File: src/rtl/subleq_pkg.sv
// Shared types and constants for the SUBLEQ controller.
package subleq_pkg;
    localparam int WORD_W = 8;
    localparam logic [WORD_W-1:0] HALT_ADDR = 8'hFF;
    localparam int INSTR_CYCLES = 7;

    typedef enum logic [3:0] {
        IDLE, IA, IB, IC, RA, RB, LD, WB, HALT
    } state_t;
endpackage

File: src/rtl/subtract8.sv
// Two's-complement subtractor; valid drops on signed overflow.
module subtract8
    import subleq_pkg::*;
(
    input  logic [WORD_W-1:0] minuend,
    input  logic [WORD_W-1:0] subtrahend,
    output logic [WORD_W-1:0] difference,
    output logic              valid
);
    assign difference = minuend - subtrahend;
    // Overflow only when operand signs differ and the result sign leaves the minuend's.
    assign valid = !((minuend[WORD_W-1] != subtrahend[WORD_W-1]) &&
                     (difference[WORD_W-1] != minuend[WORD_W-1]));
endmodule

File: src/rtl/subleq_ctrl.sv
// Multi-cycle SUBLEQ sequencer driving a synchronous-read single-port memory.
module subleq_ctrl
    import subleq_pkg::*;
(
    input  logic              clk,
    input  logic              rst,
    input  logic              start,
    output logic [WORD_W-1:0] mem_addr,
    input  logic [WORD_W-1:0] mem_rdata,
    output logic [WORD_W-1:0] mem_wdata,
    output logic              mem_we,
    output logic [WORD_W-1:0] pc,
    output logic              instr_done,
    output logic              halted,
    output logic              ovf_err
);
    state_t            state;
    logic [WORD_W-1:0] reg_a, reg_b, reg_c, op_a, op_b;
    logic [WORD_W-1:0] diff;
    logic              diff_ok;
    logic              taken;
    logic              wb_commit;
    logic [WORD_W-1:0] next_pc;

    subtract8 u_sub (
        .minuend    (op_b),
        .subtrahend (op_a),
        .difference (diff),
        .valid      (diff_ok)
    );

    assign taken     = (diff == '0) || diff[WORD_W-1];
    assign next_pc   = taken ? reg_c : pc + 8'd3;
    // op_b only lands at the end of LD, so the write strobes are decoded from WB directly.
    assign wb_commit = (state == WB) && diff_ok;
    assign mem_we    = wb_commit;
    assign instr_done = wb_commit;
    assign mem_wdata = wb_commit ? diff : '0;

    // NOTE: all state is updated with non-blocking assignments so every register samples pre-edge values.
    always_ff @(posedge clk or posedge rst) begin
        if (rst) begin
            state    <= IDLE;
            pc       <= '0;
            reg_a    <= '0;
            reg_b    <= '0;
            reg_c    <= '0;
            op_a     <= '0;
            op_b     <= '0;
            mem_addr <= '0;
            halted   <= 1'b0;
            ovf_err  <= 1'b0;
        end else begin
            case (state)
                IDLE, HALT: begin
                    if (start) begin
                        pc       <= '0;
                        ovf_err  <= 1'b0;
                        halted   <= 1'b0;
                        mem_addr <= '0;
                        state    <= IA;
                    end
                end
                IA: begin
                    mem_addr <= pc + 8'd1;
                    state    <= IB;
                end
                IB: begin
                    reg_a    <= mem_rdata;
                    mem_addr <= pc + 8'd2;
                    state    <= IC;
                end
                IC: begin
                    reg_b    <= mem_rdata;
                    mem_addr <= reg_a;
                    state    <= RA;
                end
                RA: begin
                    reg_c    <= mem_rdata;
                    mem_addr <= reg_b;
                    state    <= RB;
                end
                RB: begin
                    op_a  <= mem_rdata;
                    state <= LD;
                end
                LD: begin
                    op_b  <= mem_rdata;
                    state <= WB;
                end
                WB: begin
                    if (!diff_ok) begin
                        ovf_err <= 1'b1;
                        halted  <= 1'b1;
                        state   <= HALT;
                    end else begin
                        pc <= next_pc;
                        if (taken && (reg_c == HALT_ADDR)) begin
                            halted <= 1'b1;
                            state  <= HALT;
                        end else begin
                            mem_addr <= next_pc;
                            state    <= IA;
                        end
                    end
                end
                default: state <= IDLE;
            endcase
        end
    end
endmodule
File: config.mk
export PLATFORM = ihp-sg13g2
export DESIGN_NAME = subleq_ctrl
export DESIGN_NICKNAME = d
export VERILOG_FILES = /design/src/rtl/subleq_pkg.sv /design/src/rtl/subtract8.sv /design/src/rtl/subleq_ctrl.sv
export SDC_FILE = /design/constraint.sdc
export NUM_CORES = 1
export LEC_CHECK = 0
export ABC_CLOCK_PERIOD_IN_PS = 2350
export BUFFER_PORTS_ARGS = -buffer_cell sg13g2_buf_2
export CAP_MARGIN = 10
export CORE_ASPECT_RATIO = 1.4
export CORE_MARGIN = 24
export CORE_UTILIZATION = 45
export DETAILED_ROUTE_END_ITERATION = 10
export HOLD_SLACK_MARGIN = 0.15
export SYNTH_ARGS = -nofsm -noshare
export SYNTH_HDL_FRONTEND = slang
export SYNTH_SLANG_ARGS = --single-unit
File: constraint.sdc
create_clock -name clk -period 2.35 [get_ports clk]
set_input_delay 0.1175 -clock clk [delete_from_list [all_inputs] [get_ports clk]]
set_output_delay 0.1175 -clock clk [all_outputs]
set_load 0.02 [all_outputs]
==> parameters.txt, run 1 <==
Parameter                              Value

Floorplanning
  Effective utilization at floorplan ... 46.4%
  Core Rows ... 37
  Inserted tap cell count ... 0
  Y dimension of the die ... 192 um
  Die width ... 151 um
  Ports placed on the boundary ... 39
  Area of the core ... 0.0143 mm^2
  Die area ... 0.0289 mm^2

Pwr
  Power density over the cells ... 812 mW/mm^2
  Switching Power ... 0.00195 W
  Clock Power Share ... 21.8%
  Sequential group share of total power ... 37.3%
  Leak pwr ... 456 nW
  VDD IR-drop max ... 9.81 mV
  Sw Ratio ... 30.4%
  Total power ... 0.00640 W
  Combinational group share of total power ... 40.8%
  Internal power contribution ... 0.00445 W

Synth
  Portion of synthesized cell area occupied by the leading cell type ... 45.8%
  Top cells by area in the synthesized netlist ... dfrbpq_1, mux2_1, nor2_1
  Cell Area, Synth ... 0.00664 mm^2
  Net count after synthesis ... 403
  Most used flip-flop cell after synthesis ... dfrbpq_1
  Post-Synthesis Mean Instance Area ... 16.9 um^2
  Synth cell types ... 33
  Most frequent cells after synthesis ... dfrbpq_1, mux2_1, nor2_1
  Cell with the most instances after synthesis ... dfrbpq_1
  Library cell occupying the most area in the post-synthesis netlist ... dfrbpq_1
  Fraction of the yosys area taken by sequential cells ... 45.8%
  Cell count after synthesis ... 392
  Post-synthesis sequential element count ... 62
  Number of synthesis warnings ... 1

Setup path
  Critical Path Start ... op_a[0]$_DFFE_PP0P_
  Worst Setup End Kind ... register
  Peak fanout along the critical path ... 8
  Data required, critical path ... 2520 ps
  Cell depth of the worst flop-to-flop path ... 11
  Category of the critical setup timing path ... register to register
  Crit path DAT ... 2370 ps
  R2r setup slk ... 150 ps
  Reg2Reg Capture Point ... mem_addr[4]$_DFFE_PP0P_
  CP Launch Type ... register
  Critical path destination ... mem_addr[4]$_DFFE_PP0P_
  Beginning of the worst register-to-register path ... op_a[0]$_DFFE_PP0P_

STA
  Count of endpoints failing hold in the final timing report ... 0
  Worst clock skew on the final layout ... 9.69 ps
  Final clock period utilization by the worst path ... 93.5%
  Clock period minus worst slack ... 2200 ps
  Relative slew slack ... 74.5%
  Final Max Slew Viols ... 0
  Highest attainable clock frequency ... 455 MHz
  Pins over their fanout limit ... 1
  Final setup margin ... 153 ps
  Total of endpoints with negative setup slack in the final report ... 0
  Transition at the pin with the smallest max-transition slack ... 639 ps
  Summed negative setup slack over all endpoints ... 0 ps
  Unrepaired setup endpoints after global routing ... no

Route
  # DRC ... 0
  Wire length on Metal3 ... 5470 um
  Wire length per cell after detailed routing ... 28.9 um
  Routed Metal4 length ... 623 um
  Max Used Layer ... Metal4
  Iteration-0 DRC Markers ... 180
  Post-route antenna net violation count ... 0
  Detailed-routing iteration count for the pre-antenna-repair pass ... 5
  Ratio of routed vias to standard cells ... 6.52
  Routed wire length ... 13500 um
  Vias after detailed routing ... 3038
  Routed Metal2 length ... 7380 um

Layout
  Area taken by multi-input logic gates ... 0.00322 mm^2
  Proportion of layout cells with a drive suffix above 1 ... 15.5%
  Count of nets after finishing ... 477
  Number of fillers in the final layout ... 784
  Layout area overhead ... 18.8%
  Count of inserted antenna diode cells ... 0
  Storage element area ... 0.00304 mm^2

Global routing
  GRT overflow ... 0
  Largest net degree at the start of global routing ... 17
  Initial antenna violation count ... 0
  Vias in the first global route ... 3037
  All-Layer GR Usage ... 6.57%
  Wire length of the first global-routing pass ... 20500 um

Clocking
  Max H-tree Level ... 4
  Buffer levels on the longest clock path ... 2
  CTS sink cnt ... 62
  Latest clock arrival within the worst-skew pair ... 300 ps
  TritonCTS Buffers ... 17
  Cell at the root of the clock tree ... buf_8
  Clock input transition at the sequential cells of the worst setup and hold paths ... 30 ps
  TritonCTS clock tree ... done

Place
  Number of input and output port buffers inserted ... 38
  RD Place Congestion ... 0.467
  Setup WS pre-CTS ... 181 ps
  Dpl hpwl ... 10400 um

Flow run
  Max Cap Violations ... 0

Hold path
  Path class of the lowest-slack min-delay path ... input port to async pin

Run status
  Failing checks ... max-fanout violations
  Status ... complete, but fails checks
==> per-layer routing <==
metal	track usage [%]	up-vias
Metal1	-	1556
Metal2	17.7	1401
Metal3	9.37	81
Metal4	0.111	0
Metal5	0	-
==> stage by stage <==
step           std cells  cell area [um^2]  util, %  hold slack (ps)
6_report             466              7880     55.1              208
5_1_grt              466              7880     55.1              212
4_1_cts              463              7860     55.0              210
3_5_place_dp         435              6950     48.6              279
3_3_place_gp         435              6950     48.6              269
2_1_floorplan        392              6640        -              190
==> sequential cells by signal, summed over array words and instances (netlist names) <==
register	count
reg_a	8
op_a	8
mem_addr	8
op_b	8
reg_b	8
state	4
ovf_err	1
pc	8
reg_c	8
halted	1
==> power by group through the flow <==
| stage | sequential (W) | clock (W) | combinational (W) |
|---|---|---|---|
| global placement | 0.00239 | 0 | 0.00253 |
| floorplan | 0.00233 | 0 | 0.00213 |
| CTS | 0.00239 | 0.00142 | 0.00259 |
| global route | 0.00244 | 0.00147 | 0.00284 |
| detailed placement | 0.00240 | 0 | 0.00257 |
| finish | 0.00239 | 0.00140 | 0.00261 |
==> cell type report <==
type / instances / area share (%)
multi-input cells: 283 / 40.9
inverters: 21 / 1.47
clock buffers: 17 / 9.51
clock inverters: 2 / 0.138
flip-flops and latches: 62 / 38.5
repair buffers: 81 / 9.48
==> worst min-delay path by stage <==
stage / to / start / slack, ps / cells past startpoint
floorplan: ovf_err$_DFFE_PP0P_ / start / 190 / 1
global route: pc[7]$_DFFE_PP0P_ / rst / 210 / 2
detailed placement: ovf_err$_DFFE_PP0P_ / ovf_err$_DFFE_PP0P_ / 280 / 2
CTS: pc[7]$_DFFE_PP0P_ / rst / 210 / 2
global placement: ovf_err$_DFFE_PP0P_ / start / 270 / 2
finish: pc[7]$_DFFE_PP0P_ / rst / 210 / 2
==> layout by cell type (no fill, tap or decap), types with 9 or more instances in the layout <==
cell type	instances
nand2_1	25
buf_16	16
dfrbpq_1	62
xnor2_1	17
buf_2	43
nand3_1	19
a21o_1	13
mux2_1	50
o21ai_1	28
nor2b_1	15
buf_1	29
nor3_1	10
nor2_1	37
inv_1	22
a22oi_1	9
a21oi_1	14
dlygate4sd3_1	9
==> what timing repair did <==
action,CTS,global route
setup buffers,0,3
hold buffers,9,0
setup endpoints to repair,0,7
hold endpoints to repair,44,0
gates resized for setup,0,0
==> critical path, stage by stage, from the launching register on <==
cell      delay (ps)
dfrbpq_1         200
nor2b_2          110
a221oi_1         220
nor4_1           120
nor3_2           190
mux2_1           200
a221oi_1         290
nor2_2           150
buf_2            180
mux2_2           170
a21o_1           120
mux2_1           110
==> logic make-up after synthesis <==
family,count (synthesis),synth area share (%)
buffers and inverters,47,5.69
XOR/XNOR,19,4.16
multiplexers,55,15.2
AO/OA/AOI/OAI,70,11.0
flip-flops,62,45.8
AND/OR/NAND/NOR,139,18.2
(Power assumes the default switching activity.)
==> inputs of run 2 (changes only) <==
--- a/config.mk
+++ b/config.mk
@@ -15,4 +15,5 @@
 export HOLD_SLACK_MARGIN = 0.15
 export SYNTH_ARGS = -nofsm -noshare
 export SYNTH_HDL_FRONTEND = slang
+export SYNTH_HIERARCHICAL = 1
 export SYNTH_SLANG_ARGS = --single-unit
==> run 2 against run 1 <==
The run still ends with max-fanout violations unresolved. Non-clock buffer count is 3 lower. Sequential cell count stayed put. Sequential share of layout area grew 3.6 points. Largest power group is now registers. Highest routed layer unchanged.
==> parameters.txt, run 2 <==
Parameter                              Value

Run status
  Status ... complete, but fails checks
  Failing checks ... max-fanout violations

Route
  Detailed-routing iteration count for the pre-antenna-repair pass ... 4 (-1)
  Post-route antenna net violation count ... 0 (unchanged)
  Vias after detailed routing ... 2789 (-8.2%)
  Ratio of routed vias to standard cells ... 6.55 (+0.42%)
  Routed wire length ... 11800 um (-12%)
  Wire length per cell after detailed routing ... 27.7 um (-4.2%)
  # DRC ... 0 (unchanged)
  Iteration-0 DRC Markers ... 174 (-3.3%)

Synth
  Most used flip-flop cell after synthesis ... dfrbpq_1
  Synth cell types ... 34 (+3.0%)
  Portion of synthesized cell area occupied by the leading cell type ... 48.1% (+2.3 points)
  Cell with the most instances after synthesis ... dfrbpq_1
  Cell count after synthesis ... 346 (-12%)
  Fraction of the yosys area taken by sequential cells ... 48.1% (+2.3 points)
  Number of synthesis warnings ... 4 (+3)
  Net count after synthesis ... 357 (-11%)
  Cell Area, Synth ... 0.00632 mm^2 (-4.8%)
  Post-Synthesis Mean Instance Area ... 18.3 um^2 (+7.8%)
  Top cells by area in the synthesized netlist ... dfrbpq_1, mux2_1, o21ai_1
  Most frequent cells after synthesis ... dfrbpq_1, mux2_1, o21ai_1
  Library cell occupying the most area in the post-synthesis netlist ... dfrbpq_1
  Post-synthesis sequential element count ... 62 (unchanged)

Clocking
  TritonCTS Buffers ... 17 (unchanged)
  Clock input transition at the sequential cells of the worst setup and hold paths ... 30 ps (about the same)
  Cell at the root of the clock tree ... buf_4
  CTS sink cnt ... 62 (unchanged)
  Buffer levels on the longest clock path ... 2 (unchanged)
  Max H-tree Level ... 4 (unchanged)
  Latest clock arrival within the worst-skew pair ... 330 ps (+30 ps)
  Count of instances resized after the clock tree is built ... 0 (unchanged)
  TritonCTS clock tree ... done

Floorplanning
  Core Rows ... 36 (-2.7%)
  Die area ... 0.0279 mm^2 (-3.5%)
  Ports placed on the boundary ... 39 (unchanged)
  Area of the core ... 0.0136 mm^2 (-5.0%)
  Die width ... 148 um (-1.7%)
  Y dimension of the die ... 188 um (-1.8%)
  Inserted tap cell count ... 0 (unchanged)
  Effective utilization at floorplan ... 46.5% (+0.086 points)

Global routing
  Initial antenna violation count ... 0 (unchanged)
  GRT overflow ... 0 (unchanged)
  Vias in the first global route ... 2838 (-6.6%)
  Wire length of the first global-routing pass ... 18700 um (-8.9%)
  All-Layer GR Usage ... 6.04% (-0.54 points)
  Largest net degree at the start of global routing ... 17 (unchanged)

STA
  Final clock period utilization by the worst path ... 90.3% (-3.2 points)
  Pins over their fanout limit ... 1 (unchanged)
  Count of endpoints failing hold in the final timing report ... 0 (unchanged)
  Final Max Slew Viols ... 0 (unchanged)
  Transition at the pin with the smallest max-transition slack ... 430 ps (-210 ps)
  Summed negative setup slack over all endpoints ... 0 ps (unchanged)
  Worst clock skew on the final layout ... 4.34 ps (-5.35 ps)
  Total of endpoints with negative setup slack in the final report ... 0 (unchanged)
  Relative slew slack ... 82.9% (+8.4 points)
  Highest attainable clock frequency ... 471 MHz (+3.6%)
  Clock period minus worst slack ... 2120 ps (-76.3 ps)
  Unrepaired setup endpoints after global routing ... no

Layout
  Post-route non-filler standard cell count ... 426 (-8.6%)
  Proportion of layout cells with a drive suffix above 1 ... 16.7% (+1.2 points)
  Layout area overhead ... 14.0%
  Design area ... 0.00720 mm^2 (-8.6%)
  Count of nets after finishing ... 437 (-8.4%)
  Util after Layout ... 53.0% (-2.1 points)
  Count of inserted antenna diode cells ... 0 (unchanged)
  Leading cell types in the layout, fill and taps excluded ... dfrbpq_1, mux2_1, buf_2, buf_1, o21ai_1
  Most common cell after layout, fill and taps aside ... dfrbpq_1

Pwr
  Leak pwr ... 436 nW (-4.5%)
  VDD IR-drop max ... 8.36 mV (-15%)
  Total power ... 0.00542 W (-15%)
  Power density over the cells ... 752 mW/mm^2 (-7.4%)

Setup path
  Category of the critical setup timing path ... register to register
  Largest stage delay, worst path ... 230 ps (-60 ps)
  Crit path DAT ... 2340 ps (-30 ps)
  Peak fanout along the critical path ... 8 (unchanged)
  Worst Setup End Kind ... register
  Data required, critical path ... 2570 ps (+50 ps)
  Dominant delay contributor by cell family on the critical path ... simple AND/OR/NAND/NOR gates
  R2r setup slk ... 230 ps (+80 ps)
  CP Launch Type ... register
  Crit-path cells ... nor2b_2, a221oi_1, a21o_2, o21ai_1, nand3b_1, xnor2_1, nor4_2, a21o_1, nand4_1, nand2b_2, buf_1, mux2_1
  Crit path buffers/inverters ... 1 (unchanged)
  Crit path max-delay cell type ... a21o_1

Place
  Dpl hpwl ... 9300 um (-11%)
  RD Place Congestion ... 0.499 (+6.8%)
  Placed insts ... 392 (-9.9%)
  Area after DPL ... 0.00660 mm^2 (-5.1%)
  Number of input and output port buffers inserted ... 38 (unchanged)

Hold path
  Path class of the lowest-slack min-delay path ... register to register

Flow run
  Max Cap Violations ... 0 (unchanged)
-- run 2: changes by cell type after synthesis, moves of 4 or more --
cell     previous run  this run
nor2_1             37        18
buf_1              19         2
nand3_1            19         6
and2_1              3        13
a21o_1             13         4
a21oi_1            14        20
nor2b_1            15         9
buf_2               1         6
mux2_2              5         0
nand2_1            25        21
nand4_1             7         3
nor4_2              0         4
xor2_1              2         6
-- run 2: cells by family (layout without fill, tap and decap cells) --
kind of cell	after synthesis	after routing	share of synthesized area [%]
muxes	48	48	13.8
buffers and inverters	36	116	5.51
xor gates and xnor gates	21	21	4.83
and+or+nand+nor	110	110	16.7
AOI/OAI and AO/OA	69	69	11.1
DFF	62	62	48.1
-- run 2: final timing paths --
path,start,endpoint,depth (start not counted)
max reg2reg,op_a[0]$_DFFE_PP0P_,mem_addr[2]$_DFFE_PP0P_,12
max in group asynchronous,rst,pc[5]$_DFFE_PP0P_,6
max,op_a[0]$_DFFE_PP0P_,mem_addr[2]$_DFFE_PP0P_,12
min in group asynchronous,rst,op_b[1]$_DFFE_PP0P_,3
min reg2reg,halted$_DFFE_PP0P_,halted$_DFFE_PP0P_,2
min,halted$_DFFE_PP0P_,halted$_DFFE_PP0P_,2
-- run 2: final cells by class --
cell class              count  area (um^2)
fillers                   787         6380
flip-flops and latches     62         3040
multi-input cells         248         2930
repair buffers             78          728
clock buffers              17          392
inverters                  19          103
clock inverters             2         10.9
-- run 2: through the flow --
| step | hold WS [ps] | worst slack, ps |
|---|---|---|
| floorplan | 247 | 570 |
| global placement | 297 | 324 |
| detailed placement | 297 | 231 |
| CTS | 305 | 7.76 |
| global route | 322 | 3.59 |
| finish | 304 | 229 |
-- run 2: repair_timing --
item,in CTS,in global routing
endpoints found under the setup margin,0,9
setup buffers,0,6
endpoints found under the hold margin,45,0
hold buffers,10,0
-- run 2: per-layer routing --
| layer | up-vias | wire length [um] | GRT usage, % | share of wire, % |
|---|---|---|---|---|
| Metal5 | - | 0 | 0 | 0 |
| Metal4 | 0 | 627 | 0.113 | 5.3 |
| Metal3 | 87 | 4830 | 8.68 | 41 |
| Metal2 | 1281 | 6340 | 16.1 | 54 |
| Metal1 | 1421 | - | - | - |
-- run 2: report_power, final --
part | switching (W) | total (W) | internal (W)
Combinational | 0.00118 | 0.00223 | 0.00105
Sequential | 0.000268 | 0.00238 | 0.00211
Clock | 0.000295 | 0.000810 | 0.000515
-- run 2: worst reg2reg max path, stage delays in order (launching register included) --
cell and delay, ps:
dfrbpq_1 200, nor2b_2 170, a221oi_1 100, a21o_2 200
o21ai_1 60, nand3b_1 110, xnor2_1 140, nor4_2 170
a21o_1 230, nand4_1 170, nand2b_2 140, buf_1 140
mux2_1 170
==> inputs of run 3 (changes only) <==
--- a/config.mk
+++ b/config.mk
@@ -13,6 +13,7 @@
 export CORE_UTILIZATION = 45
 export DETAILED_ROUTE_END_ITERATION = 10
 export HOLD_SLACK_MARGIN = 0.15
+export REMOVE_ABC_BUFFERS = 1
 export SYNTH_ARGS = -nofsm -noshare
 export SYNTH_HDL_FRONTEND = slang
 export SYNTH_HIERARCHICAL = 1
==> run 3 against run 2 <==
The run still ends with max-fanout violations unresolved. First-iteration DRC count fell by 16%. Critical path depth fell by 1. Total power fell by 0.59%. Register-to-register slack improved by 20 ps. Core utilization barely moved. Hold slack got worse by 18 ps. Sequential cell count did not move. Cell count fell by 0.47%. Via count fell by 2.2%. Highest routed layer unchanged.
==> parameters.txt, run 3 (synthesis results as in run 2) <==
Parameter                              Value

Run status
  Status ... complete, but fails checks
  Failing checks ... max-fanout violations

Route
  Vias after detailed routing ... 2727 (-2.2%)
  Wire length per cell after detailed routing ... 27.2 um (-1.8%)
  Ratio of routed vias to standard cells ... 6.43 (-1.8%)
  # DRC ... 0 (unchanged)
  Post-route antenna net violation count ... 0 (unchanged)
  Detailed-routing iteration count for the pre-antenna-repair pass ... 4 (unchanged)
  Iteration-0 DRC Markers ... 147 (-16%)
  Routed wire length ... 11500 um (-2.3%)

Floorplanning
  Y dimension of the die ... 188 um (unchanged)
  Ports placed on the boundary ... 39 (unchanged)
  Effective utilization at floorplan ... 46.5% (unchanged)
  Die width ... 148 um (unchanged)
  Inserted tap cell count ... 0 (unchanged)
  Core Rows ... 36 (unchanged)
  Area of the core ... 0.0136 mm^2 (unchanged)
  Die area ... 0.0279 mm^2 (unchanged)

Setup path
  Largest stage delay, worst path ... 220 ps (about the same)
  Cell depth of the worst flop-to-flop path ... 12 (unchanged)
  Crit path DAT ... 2010 ps (-330 ps)
  CP Launch Type ... register
  Peak fanout along the critical path ... 8 (unchanged)
  Data required, critical path ... 2230 ps (-340 ps)
  Crit path max-delay cell type ... a221oi_1
  Worst Setup End Kind ... output port
  Category of the critical setup timing path ... register to output port
  Crit-path cells ... nor2b_2, a221oi_1, a21o_2, a221oi_1, nor2_1, a22oi_1, inv_2, nor2_2, buf_2, and2_1, buf_2

Layout
  Most common cell after layout, fill and taps aside ... dfrbpq_1
  Util after Layout ... 53.0% (about the same)
  Proportion of layout cells with a drive suffix above 1 ... 17.7% (+1.0 points)
  Number of fillers in the final layout ... 781 (-0.76%)
  Layout area overhead ... 14.0% (about the same)
  Count of nets after finishing ... 435 (-0.46%)
  Leading cell types in the layout, fill and taps excluded ... dfrbpq_1, mux2_1, buf_2, o21ai_1, buf_1
  Count of inserted antenna diode cells ... 0 (unchanged)

Place
  RD Place Congestion ... 0.496 (-0.58%)
  Dpl hpwl ... 8940 um (-3.9%)
  Number of input and output port buffers inserted ... 38 (unchanged)

STA
  Final clock period utilization by the worst path ... 90.3% (about the same)
  Highest attainable clock frequency ... 471 MHz (about the same)
  Worst clock skew on the final layout ... 5.30 ps (+0.963 ps)
  Clock period minus worst slack ... 2120 ps (+1.97 ps)
  Transition at the pin with the smallest max-transition slack ... 401 ps (-29.1 ps)
  Summed negative setup slack over all endpoints ... 0 ps (unchanged)
  Pins over their fanout limit ... 1 (unchanged)
  Unrepaired setup endpoints after global routing ... no
  Final Max Slew Viols ... 0 (unchanged)
  Relative slew slack ... 84.0% (+1.2 points)
  Count of endpoints failing hold in the final timing report ... 0 (unchanged)
  Total of endpoints with negative setup slack in the final report ... 0 (unchanged)

Pwr
  Switching Power ... 0.00171 W (-2.1%)
  Leak pwr ... 441 nW (+1.1%)
  Sw Ratio ... 31.7% (-0.50 points)
  Power density over the cells ... 748 mW/mm^2 (-0.56%)
  Internal power contribution ... 0.00368 W (+0.14%)
  Total power ... 0.00538 W (-0.59%)
  Sequential group share of total power ... 44.0% (about the same)
  Combinational group share of total power ... 41.1% (about the same)
  VDD IR-drop max ... 7.49 mV (-10%)
  Clock Power Share ... 14.9% (about the same)

Clocking
  Latest clock arrival within the worst-skew pair ... 330 ps (about the same)
  TritonCTS Buffers ... 17 (unchanged)
  Buffer levels on the longest clock path ... 2 (unchanged)
  TritonCTS clock tree ... done
  Clock input transition at the sequential cells of the worst setup and hold paths ... 30 ps (about the same)
  CTS sink cnt ... 62 (unchanged)
  Cell at the root of the clock tree ... buf_4
  Max H-tree Level ... 4 (unchanged)

Global routing
  GRT overflow ... 0 (unchanged)
  Wire length of the first global-routing pass ... 18100 um (-2.9%)
  Vias in the first global route ... 2767 (-2.5%)
  All-Layer GR Usage ... 5.85% (-0.19 points)
  Initial antenna violation count ... 0 (unchanged)
  Largest net degree at the start of global routing ... 17 (unchanged)

Hold path
  Path class of the lowest-slack min-delay path ... register to register
  Worst Hold Depth ... 2 (unchanged)

Flow run
  Max Cap Violations ... 0 (unchanged)
run 3: changes by cell type in the layout (fill, tap and decap cells not counted):
cell    before  now
buf_4        1    2
buf_1       29   25
inv_2        0    1
a21o_2       1    2
inv_1       21   20
buf_2       39   40
a21o_1       4    3
run 3: worst max-delay path: cells and delay by family (launching register included):
kind,cells,cell delay [ps]
compound gates,4,680
simple gates,4,470
buf+inv,3,340
flops,1,200
run 3: power groups by stage:
| stage | clock [W] | sequential (W) | combinational, W |
|---|---|---|---|
| 2_1_floorplan | 0 | 0.00239 | 0.00155 |
| 3_3_place_gp | 0 | 0.00238 | 0.00215 |
| 3_5_place_dp | 0 | 0.00238 | 0.00218 |
| 4_1_cts | 0.000818 | 0.00238 | 0.00220 |
| 5_1_grt | 0.000866 | 0.00242 | 0.00245 |
| 6_report | 0.000803 | 0.00237 | 0.00221 |
run 3: through the flow:
step / instance area (um^2) / hold slack [ps] / cells / setup slack, ps
detailed placement: 6590 / 283 / 390 / 184
global placement: 6590 / 277 / 390 / 255
CTS: 7160 / 292 / 419 / 33.4
floorplan: 6070 / 247 / 329 / 476
finish: 7200 / 287 / 424 / 227
global route: 7200 / 317 / 424 / 35.5
run 3: per-layer routing:
layer	vias to the layer above	track usage (%)	routed length, um
Metal1	1412	-	-
Metal2	1231	15.4	6140
Metal3	84	8.71	4840
Metal4	0	0	554
Metal5	-	0	0
run 3: path summary, 6_finish.rpt:
check	endpoint	startpoint	slack, ps
min in group asynchronous	reg_b[1]$_DFFE_PP0P_	rst	450
max in group asynchronous	reg_a[4]$_DFFE_PP0P_	rst	1220
min	ovf_err$_DFFE_PP0P_	ovf_err$_DFFE_PP0P_	290
min reg2reg	ovf_err$_DFFE_PP0P_	ovf_err$_DFFE_PP0P_	290
max	mem_wdata[4]	op_a[0]$_DFFE_PP0P_	230
max reg2reg	mem_addr[7]$_DFFE_PP0P_	op_a[0]$_DFFE_PP0P_	250
run 3: layout make-up:
| class | instances | area [um^2] | share of cell area (%) |
|---|---|---|---|
| sequential | 62 | 3040 | 42.2 |
| clock inverter | 2 | 10.9 | 0.151 |
| timing repair buffer | 76 | 722 | 10.0 |
| clock buffer | 17 | 392 | 5.44 |
| multi-input combinational | 248 | 2930 | 40.7 |
| inverter | 19 | 105 | 1.46 |
run 3: repair_timing:
item / 4_1_cts / 5_1_grt
endpoints found under the setup margin: 0 / 9
resized for setup: 0 / 3
hold buffers: 10 / 0
endpoints found under the hold margin: 46 / 0
setup buffers: 0 / 5
